File: config.mk
export PLATFORM = ihp-sg13g2
export DESIGN_NAME = obstacle_scroller
export DESIGN_NICKNAME = d
export VERILOG_FILES = /design/src/rtl/heroe_pkg.sv /design/src/rtl/obstacle_scroller_lfsr8.sv /design/src/rtl/obstacle_scroller.sv
export SDC_FILE = /design/constraint.sdc
export NUM_CORES = 1
export LEC_CHECK = 0
export BUFFER_PORTS_ARGS = -buffer_cell sg13g2_buf_2
export CAP_MARGIN = 20
export CORE_ASPECT_RATIO = 1.25
export CORE_MARGIN = 35
export CORE_UTILIZATION = 45
export DETAILED_ROUTE_END_ITERATION = 16
export MAX_ROUTING_LAYER = Metal4
export SYNTH_ARGS = -nofsm -noshare
export SYNTH_HDL_FRONTEND = slang
export SYNTH_SLANG_ARGS = --single-unit
File: constraint.sdc
create_clock -name clk -period 2 [get_ports clk]
set_clock_uncertainty 0.05 [all_clocks]
set_input_delay 0.6 -clock clk [delete_from_list [all_inputs] [get_ports clk]]
set_output_delay 0.6 -clock clk [all_outputs]
set_load 0.005 [all_outputs]
File: src/rtl/heroe_pkg.sv
// heroe_pkg: shared game-state codes, scroller FSM encoding, segment masks and spawn codes.
package heroe_pkg;
  typedef enum logic [2:0] {OFF = 3'd0, WLCM = 3'd1, CH = 3'd2, GAME = 3'd3, WL = 3'd4, PA = 3'd5} game_st_e;
  typedef enum logic [1:0] {IDLE = 2'd0, RUN = 2'd1, HIT = 2'd2} scr_st_e;
  localparam logic [6:0] SEG_TOP = 7'b0000001;
  localparam logic [6:0] SEG_BOT = 7'b0001000;
  localparam logic [1:0] SPAWN_TOP = 2'b01;
  localparam logic [1:0] SPAWN_BOT = 2'b10;
  function automatic logic [6:0] slot_seg(input logic t, input logic b);
    return (t ? SEG_TOP : 7'd0) | (b ? SEG_BOT : 7'd0);
  endfunction
endpackage

File: src/rtl/obstacle_scroller_lfsr8.sv
// lfsr8: 8-bit Fibonacci LFSR, x^8+x^6+x^5+x^4+1, shifts left with feedback into bit0.
//   clk, rst_n (async, active-low, loads SEED), en (advance one step), q[7:0] (state)
module lfsr8 #(
  parameter logic [7:0] SEED = 8'hA5
) (
  input  logic       clk,
  input  logic       rst_n,
  input  logic       en,
  output logic [7:0] q
);
  logic [7:0] q_q;
  always_ff @(posedge clk or negedge rst_n)
    if (!rst_n) q_q <= SEED;
    else if (en) q_q <= {q_q[6:0], q_q[7] ^ q_q[5] ^ q_q[4] ^ q_q[3]};
  assign q = q_q;
endmodule

File: src/rtl/obstacle_scroller.sv
// obstacle_scroller: two-lane scrolling obstacle field with collision detection and score.
//   clk, rst_n (async active-low), presente[2:0] (game state), hero_lane (0=top, 1=bottom)
//   display_obs[20:0] (far digit [20:14] .. hero-side digit [6:0]), hit (pulse), game_over, score
//   Optional OBS_SPEEDUP_EN: scroll period shrinks by DIV_STEP every 8 clears, floored at MIN_DIV.
module obstacle_scroller
  import heroe_pkg::*;
#(
  parameter logic [26:0] TICK_DIV  = 27'd6_000_000,
  parameter logic [7:0]  LFSR_SEED = 8'hA5,
  parameter int          SCORE_W   = 8,
  parameter logic [26:0] MIN_DIV   = 27'd1_500_000,
  parameter logic [26:0] DIV_STEP  = 27'd500_000
) (
  input  logic               clk,
  input  logic               rst_n,
  input  logic [2:0]         presente,
  input  logic               hero_lane,
  output logic [20:0]        display_obs,
  output logic               hit,
  output logic               game_over,
  output logic [SCORE_W-1:0] score
);
  scr_st_e            state_q, state_d;
  logic [26:0]        cnt_q, cnt_d, period;
  logic [2:0]         top_q, top_d, bot_q, bot_d;
  logic [SCORE_W-1:0] score_q, score_d;
  logic               go_q, go_d, hit_q, hit_d, tick, inc;
  logic [20:0]        disp_q, disp_d;
  logic [7:0]         lfsr;
  logic               stop, free0, unused_bits;
  lfsr8 #(.SEED(LFSR_SEED)) u_lfsr (.clk(clk), .rst_n(rst_n), .en(tick), .q(lfsr));
`ifdef OBS_SPEEDUP_EN
  logic [26:0] per_q, per_d;
  assign period = per_q;
  assign unused_bits = ^lfsr[7:2];
  always_ff @(posedge clk or negedge rst_n)
    if (!rst_n) per_q <= TICK_DIV;
    else per_q <= per_d;
`else
  assign period = TICK_DIV;
  assign unused_bits = ^{lfsr[7:2], MIN_DIV, DIV_STEP};
`endif
  assign stop  = presente inside {OFF, WLCM, CH};
  assign free0 = ~(top_q[0] | bot_q[0]);
  assign disp_d = {slot_seg(top_q[0], bot_q[0]), slot_seg(top_q[1], bot_q[1]), slot_seg(top_q[2], bot_q[2])};
  always_comb begin
    state_d = state_q;
    cnt_d   = cnt_q;
    top_d   = top_q;
    bot_d   = bot_q;
    score_d = score_q;
    go_d    = go_q;
    hit_d   = 1'b0;
    tick    = 1'b0;
    inc     = 1'b0;
`ifdef OBS_SPEEDUP_EN
    per_d   = per_q;
`endif
    case (state_q)
      IDLE: begin
        if (presente == GAME) begin
          state_d = RUN;
          cnt_d   = '0;
        end
      end
      RUN: begin
        if (stop || presente == WL) state_d = IDLE;
        else if (presente != PA) begin
          tick  = cnt_q == period - 27'd1;
          cnt_d = tick ? '0 : cnt_q + 27'd1;
          if (tick && (hero_lane ? bot_q[2] : top_q[2])) begin
            state_d = HIT;
            hit_d   = 1'b1;
            go_d    = 1'b1;
          end else if (tick) begin
            // The spawn is suppressed behind an occupied slot0 so obstacles are always separated by a gap.
            top_d   = {top_q[1:0], free0 & (lfsr[1:0] == SPAWN_TOP)};
            bot_d   = {bot_q[1:0], free0 & (lfsr[1:0] == SPAWN_BOT)};
            inc     = (top_q[2] | bot_q[2]) & ~&score_q;
            score_d = inc ? score_q + SCORE_W'(1) : score_q;
          end
        end
      end
      HIT: state_d = stop ? IDLE : HIT;
      default: state_d = IDLE;
    endcase
`ifdef OBS_SPEEDUP_EN
    if (inc && score_d[2:0] == 3'd0) per_d = (per_q >= MIN_DIV + DIV_STEP) ? per_q - DIV_STEP : MIN_DIV;
`endif
    if (state_d == IDLE) begin
      cnt_d   = '0;
      top_d   = '0;
      bot_d   = '0;
      score_d = '0;
      go_d    = 1'b0;
`ifdef OBS_SPEEDUP_EN
      per_d   = TICK_DIV;
`endif
    end
  end
  always_ff @(posedge clk or negedge rst_n)
    if (!rst_n) begin
      state_q <= IDLE;
      cnt_q   <= '0;
      top_q   <= '0;
      bot_q   <= '0;
      score_q <= '0;
      go_q    <= 1'b0;
      hit_q   <= 1'b0;
      disp_q  <= '0;
    end else begin
      state_q <= state_d;
      cnt_q   <= cnt_d;
      top_q   <= top_d;
      bot_q   <= bot_d;
      score_q <= score_d;
      go_q    <= go_d;
      hit_q   <= hit_d;
      disp_q  <= disp_d;
    end
  assign display_obs = disp_q;
  assign hit         = hit_q;
  assign game_over   = go_q;
  assign score       = score_q;
endmodule

==> flow_summary.ini, run 1 <==
[sta]
period_needed_ps = 1710
final-setup-viol-count = 0
drv_slew = 0
setup_slack_ps = 290
hold_viol = 0
tightestPinTransition_ps = 452
drv_fanout = 1
hold-worst-slack_ps = 173
relSlewSlack = 0.820
fmax_ghz = 0.585
setup_tns_ps = 0
timing.final.crit_share = 0.855
rsz0062_at_grt = false

[clock_network]
cts_buffers = 17
cts.sinks = 59
clk_pin_slew_ps = 30
cts_tree = done
ctsRootBufferMaster = buf_4
hold_buffers = 0
cts_max_level = 4
cts_setup_buffers = 0
cts_resized = 0
clockBufferDepth = 2
clock_latency_ps = 330

[place]
pre_cts_ws_ps = 208
place_congestion = 0.604
portBuffers = 21
placed_cell_area_mm2 = 0.00626
dp_hpwl_um = 8900

[floorplanning]
dieArea_mm2 = 0.0343
rows = 33
n_tap_cell = 0
dieWidth_um = 173
coreArea_mm2 = 0.0128
num_io_pins = 37
start_util = 0.464
die_h_um = 198

[detailed_routing]
initialDrtViolationCount = 148
final_antenna_net_count = 0
dr.pass1.iters = 4
via_count = 2895
routed_wl_um = 11500
vias_per_cell = 6.39
drc_errors = 0
wl_per_cell_um = 25.4

[finish]
ff_latch_area_mm2 = 0.00289
nets = 456
drive_gt1_frac = 0.102
area.growth.synth_to_final_pct = 12.5
antennaDiodeCount = 0
fin_area_mm2 = 0.00668
multiInputGateArea_mm2 = 0.00261
fill_cells = 747

[logic_synthesis]
netlist_instances = 388
synth_top_area_share = 0.486
yosys-top-cells-area = dfrbpq_1 49%, o21ai_1 5.6%, nand4_1 5.1%
synthesis.area_mm2 = 0.00594
synth_seq_cells = 59
synth_area_per_cell_um2 = 15.3
yosysWarnings = 1
ys_types = 31
post-synth-top-area-cell = dfrbpq_1
yosysSeqAreaShare = 0.486
synth_top_flop_cell = dfrbpq_1

[worst_setup_path]
required_ps = 2150
startpoint_type = register
r2r_end = cnt_q[11]$_DFFE_PN0P_
worstSetupPathType = reg -> reg
slowest_stage = nor4_2
r2r_cells = 8
worst_setup_path_end_kind = register
slowest_delay_ps = 310
cp.arrival_ps = 1860
rrSetupSlack_ps = 290
r2r_start = cnt_q[1]$_DFFE_PN0P_
worstPathCellList = nand4_1, nor4_2, nand3_1, buf_1, buf_1, buf_1, nand4_1, nand3_1
cpMostUsedCell = buf_1
cp_max_fo = 8

[pwr]
power_density_mw_per_mm2 = 420
power_mw = 2.81
ir_worst_vdd_mv = 2.94
leakagePower_nw = 411

[worst_hold_path]
hold_end = display_obs[10]$_DFF_PN0_
hold_path_depth = 0
worstHoldPathType = reg -> reg
hp-start = bot_q[1]$_DFFE_PN0P_

[grt]
grt_pass1_vias = 2848
gr-usage-all-layers = 0.0643
grt_start_max_net_pins = 17
gr-total-overflow = 0
antenna_found_initial = 0
grt_pass1_wl_um = 18100

[run]
drv_cap = 0

[status]
status = finished with violations
violations = max-fanout violations
## area by class of cell
cell class / count / share of cell area
clock buffer: 17 / 0.0586
clock inverter: 5 / 0.00407
inverter: 24 / 0.0195
multi-input combinational: 268 / 0.391
sequential: 59 / 0.433
tie: 15 / 0.0163
timing repair buffer: 65 / 0.0777
## layer usage
| layer | global-route usage | part of all wire | up-vias | wire (um) |
|---|---|---|---|---|
| Metal3 | 0.0719 | 0.42 | 66 | 4830 |
| Metal2 | 0.118 | 0.54 | 1300 | 6180 |
| Metal1 | - | - | 1529 | - |
| Metal4 | 0.00168 | 0.042 | 0 | 480 |
| Metal5 | - | 0 | - | 0 |
## cells in the mapped netlist, drive strengths merged, types with 9 or more instances
| cell type | instances |
|---|---|
| a21oi | 16 |
| and2 | 9 |
| o21ai | 37 |
| nand2 | 38 |
| a22oi | 19 |
| nor4 | 10 |
| nand4 | 28 |
| nor2 | 25 |
| inv | 24 |
| buf | 36 |
| dfrbpq | 59 |
| nand3 | 30 |
## logic make-up (layout without fill, tap and decap cells)
| kind of cell | after synthesis | after routing | synth area share |
|---|---|---|---|
| simple gates | 184 | 184 | 0.293 |
| xor+xnor | 3 | 3 | 0.00733 |
| compound gates | 77 | 77 | 0.128 |
| other cells | 1 | 15 | 0.00122 |
| mux | 4 | 4 | 0.0122 |
| flops | 59 | 59 | 0.486 |
| buf+inv | 60 | 111 | 0.0724 |
## flip-flops by register name, summed over array words and instances (netlist names)
name and flops:
top_q 3, score 8, hit 1, cnt_q 27, u_lfsr.q 8, state_q 2
display_obs 6, bot_q 3, game_over 1
## worst max-delay path: cells and delay by family (launching register included)
kind	cells	cell delay (ps)
buf+inv	3	420
simple gates	5	860
flops	1	250
## where the power goes
group	total, mW	internal (mW)	switching, mW
clock network	0.951	0.609	0.342
logic	0.189	0.0603	0.128
registers	1.67	1.65	0.0206
total	2.81	2.32	0.491
## how the worst max path moves through the flow
stage / startpoint / to / cells past startpoint
after floorplan: presente[2] / u_lfsr.q[0]$_DFFE_PN1P_ / 6
after global placement: hero_lane / score[1]$_DFFE_PN0P_ / 6
after detailed placement: hero_lane / score[1]$_DFFE_PN0P_ / 6
after CTS: cnt_q[1]$_DFFE_PN0P_ / cnt_q[11]$_DFFE_PN0P_ / 8
after global routing: cnt_q[1]$_DFFE_PN0P_ / bot_q[1]$_DFFE_PN0P_ / 7
final: cnt_q[1]$_DFFE_PN0P_ / cnt_q[11]$_DFFE_PN0P_ / 8
## stage by stage
step	util	std cells
finish	0.522	453
global route	0.522	453
CTS	0.522	453
detailed placement	0.489	431
global placement	0.489	431
floorplan	-	402
## layout by cell type, fill, tap and decap left out
cell type	n
nor3_1	5
nor4_1	8
a22oi_1	19
mux2_1	4
nand4_1	28
and4_1	4
xnor2_1	2
buf_4	1
nor2_1	25
a221oi_1	2
nand2_1	38
nand2b_1	6
nand3b_1	5
dfrbpq_1	59
inv_1	29
or2_1	8
or4_1	5
nor4_2	2
a21oi_1	15
tielo	15
xor2_1	1
nor2b_1	4
nand3_1	30
and3_1	1
buf_1	39
a21oi_2	1
and2_1	9
a21o_1	3
or3_1	6
buf_8	16
o21ai_1	37
buf_2	26
(Power assumes the default switching activity.)
==> inputs of run 2 (changes only) <==
CORE_UTILIZATION = 59   (was 45)
PLACE_DENSITY = 0.82   (was not set)
==> flow_summary.ini, run 2 (synthesized netlist as in run 1, its figures left out) <==
[floorplanning]
num_io_pins = 37
dieArea_mm2 = 0.0291
rows = 28
dieWidth_um = 160
n_tap_cell = 0
die_h_um = 182
start_util = 0.629
coreArea_mm2 = 0.00945

[worst_hold_path]
hold_end = display_obs[10]$_DFF_PN0_
worstHoldPathType = reg -> reg
hold_path_depth = 0
hp-start = bot_q[1]$_DFFE_PN0P_

[clock_network]
clk_pin_slew_ps = 30
ctsRootBufferMaster = buf_4
hold_buffers = 0
cts_max_level = 4
cts_tree = done
cts_resized = 0
clockBufferDepth = 2
cts_setup_buffers = 0
cts_buffers = 17
clock_latency_ps = 330
cts.sinks = 59

[detailed_routing]
final_antenna_net_count = 0
vias_per_cell = 6.70
wl_per_cell_um = 25.6
routed_wl_um = 11700
drc_errors = 0
via_count = 3064
dr.pass1.iters = 4
initialDrtViolationCount = 256

[grt]
grt_pass1_wl_um = 18700
antenna_found_initial = 0
gr-usage-all-layers = 0.0765
gr-total-overflow = 0
grt_start_max_net_pins = 17
grt_pass1_vias = 2806

[sta]
hold_viol = 0
tightestPinTransition_ps = 409
period_needed_ps = 1780
rsz0062_at_grt = false
drv_fanout = 1
timing.final.crit_share = 0.888
hold-worst-slack_ps = 173
relSlewSlack = 0.837
fmax_ghz = 0.563
drv_slew = 0
setup_tns_ps = 0
final-setup-viol-count = 0

[finish]
top_register = cnt_q
antennaDiodeCount = 0
final_common_cell = dfrbpq_1
drive_gt1_frac = 0.101
fin_area_mm2 = 0.00671
final_cell_count_no_fill = 457
layout_common_cells = 59 x dfrbpq_1, 43 x buf_1, 38 x nand2_1
largest_reg_flops = 27
area.growth.synth_to_final_pct = 12.9
nets = 460

[pwr]
power_density_mw_per_mm2 = 417
leakagePower_nw = 206
power_mw = 2.80
ir_worst_vdd_mv = 3.40

[worst_setup_path]
rrSetupSlack_ps = 220
worstSetupPathType = reg -> reg
worstSetupPathDepth = 7
required_ps = 2130
path_buf_inv = 2
slowest_delay_ps = 260
cp_max_fo = 7
worstPathCellList = nand4_1, buf_1, or4_1, nor4_2, buf_1, nand4_1, a221oi_1
startpoint_type = register
crit_family = simple AND/OR/NAND/NOR gates
r2r_end = score[3]$_DFFE_PN0P_
worst_setup_path_end_kind = register
r2r_start = cnt_q[1]$_DFFE_PN0P_
r2r_cells = 7
cp.arrival_ps = 1900
slowest_stage = or4_1

[place]
portBuffers = 21
place_inst = 435
dp_hpwl_um = 9180
placed_cell_area_mm2 = 0.00629
place_congestion = 0.637

[status]
violations = max-fanout violations
status = finished with violations

[run]
drv_cap = 0
## run 2: how the worst max path moves through the flow
stage,startpoint,slack (ps),to
3_5_place_dp,presente[1],230,cnt_q[3]$_DFFE_PN0P_
5_1_grt,cnt_q[1]$_DFFE_PN0P_,80,score[3]$_DFFE_PN0P_
6_report,cnt_q[1]$_DFFE_PN0P_,220,score[3]$_DFFE_PN0P_
3_3_place_gp,presente[1],270,bot_q[2]$_DFFE_PN0P_
2_1_floorplan,presente[2],450,u_lfsr.q[0]$_DFFE_PN1P_
4_1_cts,cnt_q[1]$_DFFE_PN0P_,240,score[3]$_DFFE_PN0P_
## run 2: layer usage
| metal | track usage | wire length, um |
|---|---|---|
| Metal4 | 0 | 758 |
| Metal3 | 0.0758 | 4620 |
| Metal5 | - | 0 |
| Metal2 | 0.154 | 6330 |
## run 2: worst reg2reg max path: cells and delay by family, from the launching register on
family,cells,stage delay (ps)
buffers and inverters,2,330
AO/OA/AOI/OAI,1,160
AND/OR/NAND/NOR,4,850
flip-flops,1,240
## run 2: cell type report
type | count | area [um2]
multi-input combinational | 268 | 2610
timing repair buffer | 69 | 548
clock inverter | 5 | 27.2
sequential | 59 | 2890
tie | 15 | 109
inverter | 24 | 131
clock buffer | 17 | 392
fill | 449 | 2740
## run 2: power breakdown
| group | total [mW] | switching, mW | internal [mW] |
|---|---|---|---|
| clock | 0.934 | 0.326 | 0.608 |
| sequential | 1.67 | 0.0213 | 1.65 |
| combinational | 0.194 | 0.133 | 0.0613 |
| total | 2.80 | 0.480 | 2.32 |
## run 2: per-stage QoR
stage | util | worst slack, ps
floorplan | - | 451
global route | 0.710 | 83.7
finish | 0.710 | 225
CTS | 0.710 | 235
detailed placement | 0.666 | 227
global placement | 0.666 | 272
==> inputs of run 3 (changes only) <==
CAP_MARGIN = 5   (was 20)
REMOVE_ABC_BUFFERS = 1   (was not set)
==> flow_summary.ini, run 3 (synthesized netlist as in run 1, its figures left out) <==
[sta]
hold-worst-slack_ps = 173
setup_tns_ps = 0
final-setup-viol-count = 0
drv_fanout = 1
relSlewSlack = 0.838
drv_slew = 0
rsz0062_at_grt = false
tightestPinTransition_ps = 406
period_needed_ps = 1730
setup_slack_ps = 267
fmax_ghz = 0.577
timing.final.crit_share = 0.866
hold_viol = 0

[finish]
final_common_cell = dfrbpq_1
final_cell_count_no_fill = 455
multiInputGateArea_mm2 = 0.00261
area.growth.synth_to_final_pct = 12.8
layout_common_cells = 59 x dfrbpq_1, 39 x buf_1, 38 x nand2_1
utilization = 0.709
largest_reg_flops = 27
top_register = cnt_q
antennaDiodeCount = 0
fin_area_mm2 = 0.00670
drive_gt1_frac = 0.105
nets = 458
fill_cells = 432
ff_latch_area_mm2 = 0.00289

[detailed_routing]
initialDrtViolationCount = 204
vias_per_cell = 6.65
routed_wl_um = 12200
final_antenna_net_count = 0
dr.max_layer_used = Metal4
wl_metal3_um = 4700
via_count = 3024
metal2Wirelength_um = 6680
wl_per_cell_um = 26.8
dr.pass1.iters = 4
metal4_length_um = 803
drc_errors = 0

[run]
drv_cap = 0

[clock_network]
cts_setup_buffers = 0
cts.sinks = 59
cts_buffers = 17
cts_tree = done
clock_latency_ps = 330
clk_pin_slew_ps = 30
cts_max_level = 4
hold_buffers = 0
cts_resized = 0
ctsRootBufferMaster = buf_4
clockBufferDepth = 2

[worst_setup_path]
crit_family = simple AND/OR/NAND/NOR gates
slowest_delay_ps = 290
r2r_cells = 8
slowest_stage = nor4_2
cp_max_fo = 8
required_ps = 2140
worstSetupPathType = reg -> reg
r2r_end = cnt_q[11]$_DFFE_PN0P_
startpoint_type = register
cpMostUsedCell = buf_1
cp.arrival_ps = 1880
r2r_start = cnt_q[1]$_DFFE_PN0P_
rrSetupSlack_ps = 270
worstPathCellList = nand4_1, nor4_2, nand3_1, buf_1, buf_1, buf_1, nand4_1, nand3_1
path_buf_inv = 3
worst_setup_path_end_kind = register

[floorplanning]
dieArea_mm2 = 0.0291
num_io_pins = 37
n_tap_cell = 0
dieWidth_um = 160
coreArea_mm2 = 0.00945
start_util = 0.629
die_h_um = 182
rows = 28

[grt]
gr-usage-all-layers = 0.0790
antenna_found_initial = 0
grt_start_max_net_pins = 17
grt_pass1_vias = 2781
gr-total-overflow = 0
grt_pass1_wl_um = 19100

[pwr]
p_comb_frac = 0.068
power_mw = 2.81
p_seq_frac = 0.594
p_sw_uw = 494
power_density_mw_per_mm2 = 419
p_clk_frac = 0.338
p_int_mw = 2.31
ir_worst_vdd_mv = 4.29
leakagePower_nw = 211
swShare = 0.176

[place]
place_congestion = 0.617
portBuffers = 21
pre_cts_ws_ps = 184
dp_hpwl_um = 9400
place_inst = 433
placed_cell_area_mm2 = 0.00628

[status]
status = finished with violations
violations = max-fanout violations

[worst_hold_path]
hp-start = top_q[1]$_DFFE_PN0P_
hold_end = display_obs[7]$_DFF_PN0_
hold_path_depth = 0
worstHoldPathType = reg -> reg
-- run 3: cell count changes in the layout (fill, tap and decap cells not counted), sizes merged --
cell	delta
buf	-2
-- run 3: worst max-delay path by stage --
stage / from / end / slack (ps) / depth (start not counted)
6_report: cnt_q[1]$_DFFE_PN0P_ / cnt_q[11]$_DFFE_PN0P_ / 270 / 8
5_1_grt: cnt_q[1]$_DFFE_PN0P_ / cnt_q[11]$_DFFE_PN0P_ / 120 / 8
4_1_cts: cnt_q[1]$_DFFE_PN0P_ / bot_q[2]$_DFFE_PN0P_ / 300 / 7
3_5_place_dp: presente[1] / bot_q[2]$_DFFE_PN0P_ / 180 / 7
3_3_place_gp: presente[1] / bot_q[2]$_DFFE_PN0P_ / 240 / 7
2_1_floorplan: cnt_q[0]$_DFFE_PN0P_ / score[0]$_DFFE_PN0P_ / -650 / 5
-- run 3: layout make-up --
type / instances / share of cell area
inverter: 24 / 0.0195
multi-input combinational: 268 / 0.390
clock buffer: 17 / 0.0585
clock inverter: 5 / 0.00406
timing repair buffer: 67 / 0.0802
tie: 15 / 0.0162
sequential: 59 / 0.431
-- run 3: worst register-to-register path, stage by stage (launching register included) --
cell and delay (ps):
dfrbpq_1 240, nand4_1 200, nor4_2 290, nand3_1 140
buf_1 190, buf_1 140, buf_1 160, nand4_1 100
nand3_1 100
-- run 3: metal layers --
layer	GRT usage	vias to the layer above
Metal5	-	-
Metal4	0.00241	0
Metal3	0.0761	126
Metal2	0.159	1364
Metal1	-	1534
-- run 3: power groups by stage --
stage                     clock (mW)  sequential (mW)  combinational [mW]
after floorplan                    0             1.69              0.0991
after global placement             0             1.68               0.177
after detailed placement           0             1.68               0.184
after CTS                      0.961             1.67               0.186
after global routing            1.01             1.67               0.214
final                          0.949             1.67               0.192
